`src/rtl/frost32_mem_arbiter.sv`:
```
// Frost32 external memory port arbiter.
// Shares one memory bus between instruction fetch (F) and load/store (D).
// Each transaction walks IDLE -> ISSUE -> WAIT -> DONE. D normally wins
// arbitration. After STARVE_LIMIT consecutive D grants with F pending,
// F is forced through.
module frost32_mem_arbiter #(
    parameter int ADDR_WIDTH   = 32,
    parameter int DATA_WIDTH   = 32,
    parameter int STARVE_LIMIT = 4
) (
    input  logic                  clk,
    input  logic                  rst_n,
    input  logic                  f_req,
    input  logic [ADDR_WIDTH-1:0] f_addr,
    output logic                  f_done,
    output logic [DATA_WIDTH-1:0] f_rdata,
    input  logic                  d_req,
    input  logic [ADDR_WIDTH-1:0] d_addr,
    input  logic [DATA_WIDTH-1:0] d_wdata,
    input  logic                  d_type,
    input  logic [1:0]            d_size,
    output logic                  d_done,
    output logic [DATA_WIDTH-1:0] d_rdata,
    output logic                  d_err,
    output logic                  mem_req,
    output logic [ADDR_WIDTH-1:0] mem_addr,
    output logic [DATA_WIDTH-1:0] mem_wdata,
    output logic                  mem_type,
    output logic [1:0]            mem_size,
    input  logic [DATA_WIDTH-1:0] mem_rdata,
    input  logic                  mem_wait
);

    typedef enum logic [1:0] {
        ST_IDLE  = 2'd0,
        ST_ISSUE = 2'd1,
        ST_WAIT  = 2'd2,
        ST_DONE  = 2'd3
    } state_t;

    localparam logic [3:0] STREAK_MAX = 4'(STARVE_LIMIT);
    localparam logic [1:0] SIZE_32    = 2'd0;
    localparam logic [1:0] SIZE_BAD   = 2'd3;
    localparam logic       OWNER_F    = 1'b0;
    localparam logic       OWNER_D    = 1'b1;

    state_t                state_reg, state_next;
    logic                  owner_reg, owner_next;
    logic [3:0]            streak_reg, streak_next;
    logic [ADDR_WIDTH-1:0] mem_addr_reg, mem_addr_next;
    logic [DATA_WIDTH-1:0] mem_wdata_reg, mem_wdata_next;
    logic                  mem_type_reg, mem_type_next;
    logic [1:0]            mem_size_reg, mem_size_next;
    logic [DATA_WIDTH-1:0] f_rdata_reg, f_rdata_next;
    logic [DATA_WIDTH-1:0] d_rdata_reg, d_rdata_next;
    logic                  d_err_reg, d_err_next;
    logic                  d_valid;
    logic                  f_wins;

    // State and datapath registers; reset abandons any in-flight transaction.
    always_ff @(posedge clk or negedge rst_n) begin
        if (!rst_n) begin
            state_reg     <= ST_IDLE;
            owner_reg     <= OWNER_F;
            streak_reg    <= 4'd0;
            mem_addr_reg  <= '0;
            mem_wdata_reg <= '0;
            mem_type_reg  <= 1'b0;
            mem_size_reg  <= SIZE_32;
            f_rdata_reg   <= '0;
            d_rdata_reg   <= '0;
            d_err_reg     <= 1'b0;
        end else begin
            state_reg     <= state_next;
            owner_reg     <= owner_next;
            streak_reg    <= streak_next;
            mem_addr_reg  <= mem_addr_next;
            mem_wdata_reg <= mem_wdata_next;
            mem_type_reg  <= mem_type_next;
            mem_size_reg  <= mem_size_next;
            f_rdata_reg   <= f_rdata_next;
            d_rdata_reg   <= d_rdata_next;
            d_err_reg     <= d_err_next;
        end
    end

    // Arbitration, bus sequencing, read-data capture and starvation tracking.
    always_comb begin
        state_next     = state_reg;
        owner_next     = owner_reg;
        streak_next    = streak_reg;
        mem_addr_next  = mem_addr_reg;
        mem_wdata_next = mem_wdata_reg;
        mem_type_next  = mem_type_reg;
        mem_size_next  = mem_size_reg;
        f_rdata_next   = f_rdata_reg;
        d_rdata_next   = d_rdata_reg;
        d_err_next     = 1'b0;
        // A D request still high during its own d_err cycle is the one just
        // rejected, not a new one.
        d_valid        = d_req && !d_err_reg;
        f_wins         = f_req && (!d_valid || (streak_reg == STREAK_MAX));

        case (state_reg)
            ST_IDLE: begin
                if (f_wins) begin
                    mem_addr_next  = f_addr;
                    mem_wdata_next = '0;
                    mem_type_next  = 1'b0;
                    mem_size_next  = SIZE_32;
                    owner_next     = OWNER_F;
                    streak_next    = 4'd0;
                    state_next     = ST_ISSUE;
                end else if (d_valid) begin
                    if (d_size == SIZE_BAD) begin
                        // Rejected without a bus cycle; streak untouched.
                        d_err_next = 1'b1;
                    end else begin
                        mem_addr_next  = d_addr;
                        mem_wdata_next = d_wdata;
                        mem_type_next  = d_type;
                        mem_size_next  = d_size;
                        owner_next     = OWNER_D;
                        state_next     = ST_ISSUE;
                        if (!f_req) begin
                            streak_next = 4'd0;
                        end else if (streak_reg != STREAK_MAX) begin
                            streak_next = streak_reg + 4'd1;
                        end
                    end
                end
            end
            ST_ISSUE: begin
                state_next = ST_WAIT;
            end
            ST_WAIT: begin
                if (!mem_wait) begin
                    if (owner_reg == OWNER_F) begin
                        f_rdata_next = mem_rdata;
                    end else if (!mem_type_reg) begin
                        d_rdata_next = mem_rdata;
                    end
                    state_next = ST_DONE;
                end
            end
            default: begin
                state_next = ST_IDLE;
            end
        endcase
    end

    assign mem_req   = (state_reg == ST_ISSUE);
    assign mem_addr  = mem_addr_reg;
    assign mem_wdata = mem_wdata_reg;
    assign mem_type  = mem_type_reg;
    assign mem_size  = mem_size_reg;
    assign f_done    = (state_reg == ST_DONE) && (owner_reg == OWNER_F);
    assign d_done    = (state_reg == ST_DONE) && (owner_reg == OWNER_D);
    assign f_rdata   = f_rdata_reg;
    assign d_rdata   = d_rdata_reg;
    assign d_err     = d_err_reg;

endmodule
```
`config.mk`:
```
export PLATFORM = asap7
export DESIGN_NAME = frost32_mem_arbiter
export DESIGN_NICKNAME = d
export VERILOG_FILES = /design/src/rtl/frost32_mem_arbiter.sv
export SDC_FILE = /design/constraint.sdc
export NUM_CORES = 1
export LEC_CHECK = 0
export ABC_AREA = 1
export BUFFER_PORTS_ARGS = -buffer_cell BUFx4_ASAP7_75t_R
export CORE_ASPECT_RATIO = 2
export CORE_MARGIN = 2
export CORE_UTILIZATION = 57
export CORNER = WC
export DETAILED_ROUTE_END_ITERATION = 10
export PLACE_DENSITY_LB_ADDON = 0.3
export SETUP_SLACK_MARGIN = 15.0
export SLEW_MARGIN = 20
export SYNTH_ARGS = -nofsm -noshare
export SYNTH_HDL_FRONTEND = slang
export SYNTH_SLANG_ARGS = --single-unit
```
`constraint.sdc`:
```
# times in ps, capacitances in fF
create_clock -name clk -period 610 [get_ports clk]
set_input_delay 91.5 -clock clk [delete_from_list [all_inputs] [get_ports clk]]
set_output_delay 91.5 -clock clk [all_outputs]
set_load 10 [all_outputs]
```
[Word level (Yosys, flattened, before mapping)]
Index checks and enable logic that the tools add are counted.
Widths: inputs -> output; s select.
Storage, ports and cells
  flip-flop bits (word level): 139
Operators by class
  bitwise logic cells: 3
  reductions and logical operators: 14
  add/subtract/negate cells: 1
  eq/ne operators: 11
  multiplexer cells: 29
Operators by type and width (count)
  $mux 32: 6
  $mux 4: 5
  $mux 2: 7
  $mux 1: 10
  $reduce_and 3->1: 3
  $reduce_and 4->1: 2
  $eq 2x2->1 const B: 3
  $ne 3x3->1 const B: 2
  $pmux 2 s3: 1
  $add 4x1->4 const B: 1
  $eq 4x3->1 const B: 1
  $logic_and 1x1->1: 4
  $ne 2x2->1 const B: 2
  $ne 4x3->1 const B: 1
  $ne 3x1->1 const B: 1
  $not 1->1: 3
  $eq 2x1->1 const B: 1
  $logic_not 1->1: 2
  $logic_not 2->1: 1
  $reduce_bool 2->1: 1
  $logic_or 1x1->1: 1

[Longest topological paths before layout]
Gate-level depths: netlist of the first run.
  depth after elaboration: 7
  gate-level depth with buffers: 8

[Worst setup path after synthesis of the first run]
No wires, ideal clock.
  path type: reg-to-reg
  start: reg streak_reg[1]
  end: reg owner_reg
  data arrival time: 348.3 ps
  path slack: 221.7 ps
  clock period less this slack: 388.3 ps
  cell stages (with the launch flop): 8
  path through: DFFASRHQNx1 NAND2x1 OAI21x1 BUFx3 AOI21x1 BUFx3 NOR2x1 OAI21x1
Between the ends
  cells in the longest elaborated chain, start to end: 5
  elaborated cells between the ends (all ways): 7
  those cells by class: eq/ne (2); mux (1); reduce/logical (4)
Ends and longest elaborated chain
  from (decl): line 49  | logic [3:0] streak_reg, streak_next;
  from (signal assigned): line 76  | streak_reg <= streak_next;
  $eq 4x3->1 *: line 102  | f_wins = f_req && (!d_valid || (streak_reg == STREAK_MAX));
  $logic_or 1x1->1 *: line 102
  $logic_and 1x1->1 *: line 102
  $ne 2x2->1 (no line) / $reduce_bool 2->1 (equally long branches)
  $reduce_and 3->1 (no line)
  to (signal assigned): line 75  | owner_reg <= owner_next;
  to (decl): line 48  | logic owner_reg, owner_next;
Every way passes the cells marked *; elsewhere a longest branch is shown, timed or not.
A chain may end at the register's enable or synchronous reset.

[Worst setup path after layout of the first run]
  start: reg d_err_reg (netlist: d_err)
  end: reg streak_reg[1]
Between the ends
  cells in the longest elaborated chain, start to end: 7
  elaborated cells between the ends (all ways): 10
  those cells by class: eq/ne (2); mux (1); reduce/logical (7)
Ends and longest elaborated chain
  from (decl): line 56  | logic d_err_reg, d_err_next;
  from (signal assigned): line 83  | d_err_reg <= d_err_next;
  $logic_not 1->1 *: line 101  | d_valid = d_req && !d_err_reg;
  $logic_and 1x1->1 *: line 101
  $logic_not 1->1: line 102
  $logic_or 1x1->1: line 102
  $logic_and 1x1->1: line 102
  $ne 3x1->1 (no line) (tied with other cells)
  $reduce_and 4->1 (no line)
Marks and branches as above.

==> metrics, run 1 <==
status=finished, final reports clean; Core ar.=190 um^2; Net count, final=1400; Least-Margin Pin Slew=244 ps; number of post-CTS setup repair buffers=0; worst slack at placement=98.4 ps; drt total wl=2750 um; Rows=72; final instance area=154 um^2; Tot GR Track Use=0.102; Worst Path Arrival=618 ps; gpl congestion=0.570; DR vias=8292; first-pass GRT wire length=4240 um; Num CTS Buffers=17; RSZ-0062 raised after global routing=no; vias in the first global route=7966; DR WL M3=1390 um; fin crit period=507 ps; Total Neg Setup Slack=0 ps; Starting Density=0.581; Buffers on Ports=270; die width=13.8 um; worst-skew pair later-pin latency=124 ps; cts hold-fix bufs=13; share of post-route cells with drive strength above 1=0.287; HPWL reported at the end of detailed placement=2210 um; Setup-failing EPs final=0; Netlist cell types=21; Fmax=1.97 GHz; pin count of the biggest net entering global routing=69; count of cells resized by post-cts repair=0; Hold Fails Final Rpt=0; WL M2=768 um; Rel. slew slack=0.239; IO Count=271; Clock Skew=7.51 ps; Seq. cell area=52.7 um^2; CTS tree=built; Worst Path Required=721 ps; max_cap viols=0; Slew Limit Fails=0; Placed Area=146 um^2; drt drc=0; Post-Syn Area=110 um^2; hold slack=7.03 ps; CTS sink cnt=139; Avg Vias per Cell=5.84; DIE AREA=328 um^2; Avg Cell Area, Syn=0.133 um^2; post-route ant nets=0; Worst VDD drop=0.00534 V; Iter 0 DRT Violations=175; fin crit share=0.831; Power Total=1.56 mW; diode count=0; Die H=23.7 um; power density over cell area=10100 nW/um^2; Startpoint Class=flip-flop; First-pass DRT Iterations=4; P&R area growth vs syn=39.3%; min-delay worst type=primary input to asynchronous set/reset pin; Fill cells=876; WL/cell=1.94 um; yosys warns=1; Setup CP Type=flip-flop to flip-flop; worst-case clock buffer depth=2; Syn Inst Count=833; area of the multi-input gates=43.1 um^2; crit path capture type=flip-flop; crit-path max FO=23; Worst Setup Slack, final=103 ps; CTS HTree Levels=4; Seq cells post-synth=139; Clock transition at path regs=22 ps; Root Buffer=BUFx4; static leakage=1510 nW; Seq/Total Area, Yosys=0.477; M4 wire length=378 um; grt ovf=0
cells in the mapped netlist:
| master | count | area share |
|---|---|---|
| INVx1 | 239 | 0.095 |
| OAI21x1 | 174 | 0.18 |
| DFFASRHQNx1 | 139 | 0.48 |
| NOR2x1 | 75 | 0.059 |
| AO21x1 | 64 | 0.051 |
| NAND2x1 | 39 | 0.031 |
| BUFx2 | 35 | 0.023 |
| NAND3x1 | 33 | 0.048 |
| BUFx3 | 10 | 0.0079 |
| AOI21x1 | 5 | 0.0053 |
| AND2x2 | 3 | 0.0024 |
| AND3x1 | 3 | 0.0024 |
| INVx2 | 3 | 0.0016 |
| BUFx6f | 2 | 0.0026 |
| NAND2x2 | 2 | 0.0026 |
| XOR2x2 | 2 | 0.0029 |
| AND4x1 | 1 | 0.00092 |
| BUFx4f | 1 | 0.0011 |
| BUFx5 | 1 | 0.0011 |
| NOR3x1 | 1 | 0.0015 |
| TIEHIx1 | 1 | 0.00040 |
routing by layer:
layer | part of all wire | track usage
M4 | 0.14 | 0.0616
M2 | 0.28 | 0.171
M5 | 0.079 | 0.0557
M3 | 0.50 | 0.212
M7 | 0 | 0
M6 | 0 | 0
layout make-up:
class                           count  area share
Inverter                          242      0.0693
Clock inverter                      8     0.00426
Tie cell                          139      0.0395
Sequential cell                   139       0.342
Multi-Input combinational cell    402       0.280
Clock buffer                       24      0.0297
Timing Repair Buffer              323       0.207
Tap cell                          144      0.0273
cell families (layout without fill, tap and decap cells):
kind of cell	count (synthesis)	in the layout	synth area share
buffers and inverters	291	597	0.132
and+or+nand+nor	157	157	0.148
xor gates and xnor gates	2	2	0.00290
other	1	139	0.000396
AOI/OAI and AO/OA	243	243	0.240
DFF	139	139	0.477
worst paths after layout:
check / start / to / slack [ps] / cells past startpoint
worst max register to register: d_err / streak_reg[1] / 103 / 7
worst max-delay path: d_err / streak_reg[1] / 103 / 7
worst min-delay path: rst_n / mem_addr[13] / 7 / 2
worst min register to register: streak_reg[1] / streak_reg[1] / 93 / 1
min in group clk: d_type / mem_type / 8 / 3
max in group asynchronous: rst_n / f_rdata[20] / 438 / 3
power by group:
| part | total (mW) | leakage [nW] | internal, mW | switching [mW] |
|---|---|---|---|---|
| clock network | 0.207 | 103 | 0.125 | 0.0818 |
| logic | 0.950 | 1090 | 0.302 | 0.647 |
| registers | 0.404 | 316 | 0.351 | 0.0527 |
placed cells by master, fill, tap and decap left out, drive strengths merged:
cell / netlist / layout
AND2: 3 / 3
AND3: 3 / 3
AND4: 1 / 1
AO21: 64 / 64
AOI21: 5 / 5
BUF: 49 / 347
DFFASRHQN: 139 / 139
INV: 242 / 250
NAND2: 41 / 41
NAND3: 33 / 33
NOR2: 75 / 75
NOR3: 1 / 1
OAI21: 174 / 174
TIEHI: 1 / 139
XOR2: 2 / 2
worst max-delay path: stages (launching register included):
cell	delay, ps
DFFASRHQNx1	106
NAND2x2	43
INVx2	21
OAI21x1	23
BUFx2	135
NOR2x1	90
NAND3x1	45
OAI21x1	23
stage by stage:
step,util,std cells
2_1_floorplan,-,971
3_3_place_gp,0.767,1352
3_5_place_dp,0.769,1354
4_1_cts,0.802,1399
5_1_grt,0.810,1421
6_report,0.810,1421
No activity file was read; power rests on OpenSTA's default activity.
==> run 2: changes to the inputs <==
--- a/config.mk
+++ b/config.mk
@@ -9,7 +9,7 @@
 export BUFFER_PORTS_ARGS = -buffer_cell BUFx4_ASAP7_75t_R
 export CORE_ASPECT_RATIO = 2
 export CORE_MARGIN = 2
-export CORE_UTILIZATION = 57
+export CORE_UTILIZATION = 53
 export CORNER = WC
 export DETAILED_ROUTE_END_ITERATION = 10
 export PLACE_DENSITY_LB_ADDON = 0.3
==> constraint.sdc (replaced) <==
# times in ps, capacitances in fF
create_clock -name clk -period 520 [get_ports clk]
set_input_delay 78 -clock clk [delete_from_list [all_inputs] [get_ports clk]]
set_output_delay 78 -clock clk [all_outputs]
set_load 10 [all_outputs]
==> run 2 against run 1 <==
  * Register-to-register slack got worse by 55 ps
  * Largest cell class unchanged
  * Clock power up 14%
  * Clock skew shrank 0.44 ps
  * Critical endpoint unchanged
  * Fmax rose by 7.4%
  * Non-clock buffer count grew 37
  * Global-route usage shrank 0.38 points
  * Core utilization fell by 4.6 points
  * Hold slack improved by 4.9 ps
  * Highest routed layer unchanged
==> metrics, run 2 (synthesis gave the netlist of run 1 again) <==
Psw=0.923 mW (+18%); static leakage=1560 nW (+3.0%); Avg Vias per Cell=5.80 (-0.54%); Clock transition at path regs=23 ps (about the same); Tot GR Track Use=0.0980 (-0.00378); setup slack, reg-to-reg=48 ps (-55 ps); Power Total=1.83 mW (+17%); die width=14.2 um (+2.6%); crit path capture type=flip-flop; Rows=75 (+4.2%); Buffers on Ports=270 (unchanged); DIE AREA=347 um^2 (+5.8%); most frequent cells in the layout=271 x BUFx4, 238 x INVx1, 174 x OAI21x1; IO Count=271 (unchanged); Setup CP Type=flip-flop to flip-flop; RSZ-0062 raised after global routing=no; diode count=0 (unchanged); max_cap viols=0 (unchanged); Startpoint Class=flip-flop; number of post-CTS setup repair buffers=0 (unchanged); worst-skew pair later-pin latency=125 ps (about the same); Least-Margin Pin Slew=244 ps (-0.0660 ps); gpl congestion=0.550 (-3.4%); CTS HTree Levels=4 (unchanged); worst slack at placement=30.7 ps (-67.7 ps); WL M2=853 um (+11%); Clk network pwr share=0.129 (-0.004); Num CTS Buffers=17 (unchanged); Iter 0 DRT Violations=111 (-37%); power density over cell area=11600 nW/um^2 (+15%); Net count, final=1437 (+2.6%); Total Neg Setup Slack=0 ps (unchanged); DR WL M3=1400 um (+0.86%); Slew Limit Fails=0 (unchanged); worst-case clock buffer depth=2 (unchanged); WL/cell=1.90 um (-1.8%); min-delay worst type=primary input to flip-flop; Worst Path Arrival=585 ps (-34 ps); Setup crit end=streak_reg[1]; reg2reg start=streak_reg[2]; Starting Density=0.537 (-0.0440); Core ar.=206 um^2 (+8.2%); Setup-failing EPs final=0 (unchanged); share of post-route cells with drive strength above 1=0.307 (+0.0201); Reg2Reg Depth=7 (unchanged); Clock Skew=7.08 ps (-0.439 ps); sw frac=0.505 (+0.00450); CTS sink cnt=139 (unchanged); Comb pwr share=0.611 (+0.003); grt ovf=0 (unchanged); Worst Setup Slack, final=47.8 ps (-55.2 ps); CTS tree=built; Fmax=2.12 GHz (+7.4%); Die H=24.4 um (+3.1%); Worst VDD drop=0.00652 V (+22%); vias in the first global route=8247 (+3.5%); status=finished, final reports clean; fin crit period=472 ps (-34.8 ps); crit-path max FO=33 (+43%); drt total wl=2790 um (+1.2%); First-pass DRT Iterations=4 (unchanged); Root Buffer=BUFx4; M4 wire length=366 um (-3.2%); Hold Fails Final Rpt=0 (unchanged); fin util=0.764 (-0.0460); Rel. slew slack=0.239 (about the same); worst setup path start=streak_reg[2]; pin count of the biggest net entering global routing=75 (+8.7%); first-pass GRT wire length=4320 um (+1.9%); P&R area growth vs syn=42.2%; Worst Path Required=632 ps (-89 ps); DR vias=8497 (+2.5%); HPWL reported at the end of detailed placement=2150 um (-2.6%); most common cell after layout, fill and taps aside=BUFx4; drt drc=0 (unchanged); fin crit share=0.908 (+0.0770); Seq pwr share=0.260 (about the same); post-route ant nets=0 (unchanged); reg2reg end=streak_reg[1]; Int Power=0.903 mW (+16%)
[run 2: cell types whose count changed in the layout (fill, tap and decap cells not counted), sizes merged]
cell and delta:
BUF +33, INV +4
[run 2: stage by stage]
stage	cells	hold slack (ps)	instance area (um^2)
2_1_floorplan	971	49.8	116
3_3_place_gp	1358	89.7	146
3_5_place_dp	1358	91.9	146
4_1_cts	1462	5.90	157
5_1_grt	1464	1.80	157
6_report	1464	12.0	157
[run 2: how the worst min path moves through the flow]
| stage | start | to | cells after the start |
|---|---|---|---|
| global route | f_req | d_err | 3 |
| global placement | streak_reg[1] | streak_reg[1] | 1 |
| CTS | f_req | mem_addr[29] | 4 |
| finish | f_req | mem_addr[29] | 4 |
| floorplan | rst_n | d_err | 0 |
| detailed placement | streak_reg[1] | streak_reg[1] | 1 |
[run 2: cell type report]
class	instances	area, um^2
Clock buffer	20	3.95
Clock inverter	12	1.06
Fill cell	970	48.5
Inverter	242	10.7
Multi-Input combinational cell	402	43.1
Sequential cell	139	52.7
Tap cell	150	4.37
Tie cell	139	6.08
Timing Repair Buffer	360	35.1
[run 2: power groups by stage]
stage          clock [mW]  combinational, mW  sequential [mW]
2_1_floorplan           0              0.846            0.471
3_3_place_gp            0               1.11            0.477
3_5_place_dp            0               1.11            0.479
4_1_cts             0.239               1.12            0.474
5_1_grt             0.248               1.16            0.482
6_report            0.236               1.12            0.475
[run 2: routing by layer]
| layer | global-route usage | share of wire | vias to the layer above |
|---|---|---|---|
| M1 | - | - | 3297 |
| M2 | 0.178 | 0.31 | 4490 |
| M3 | 0.207 | 0.50 | 568 |
| M4 | 0.0533 | 0.13 | 142 |
| M5 | 0.0403 | 0.059 | 0 |
| M6 | 0 | 0 | 0 |
| M7 | 0 | 0 | - |
[run 2: critical path: stages (launching register included)]
cell         delay, ps
DFFASRHQNx1        105
INVx2               36
NAND2x1             21
OAI21x1             32
BUFx4              117
NOR2x1              81
NAND3x1             41
OAI21x1             22
[run 2: repair_timing]
action / in CTS / in global routing
hold endpoints to repair: 173 / 27
hold buffers: 72 / 1
resized for setup: 0 / 1
endpoints found under the setup margin: 0 / 1
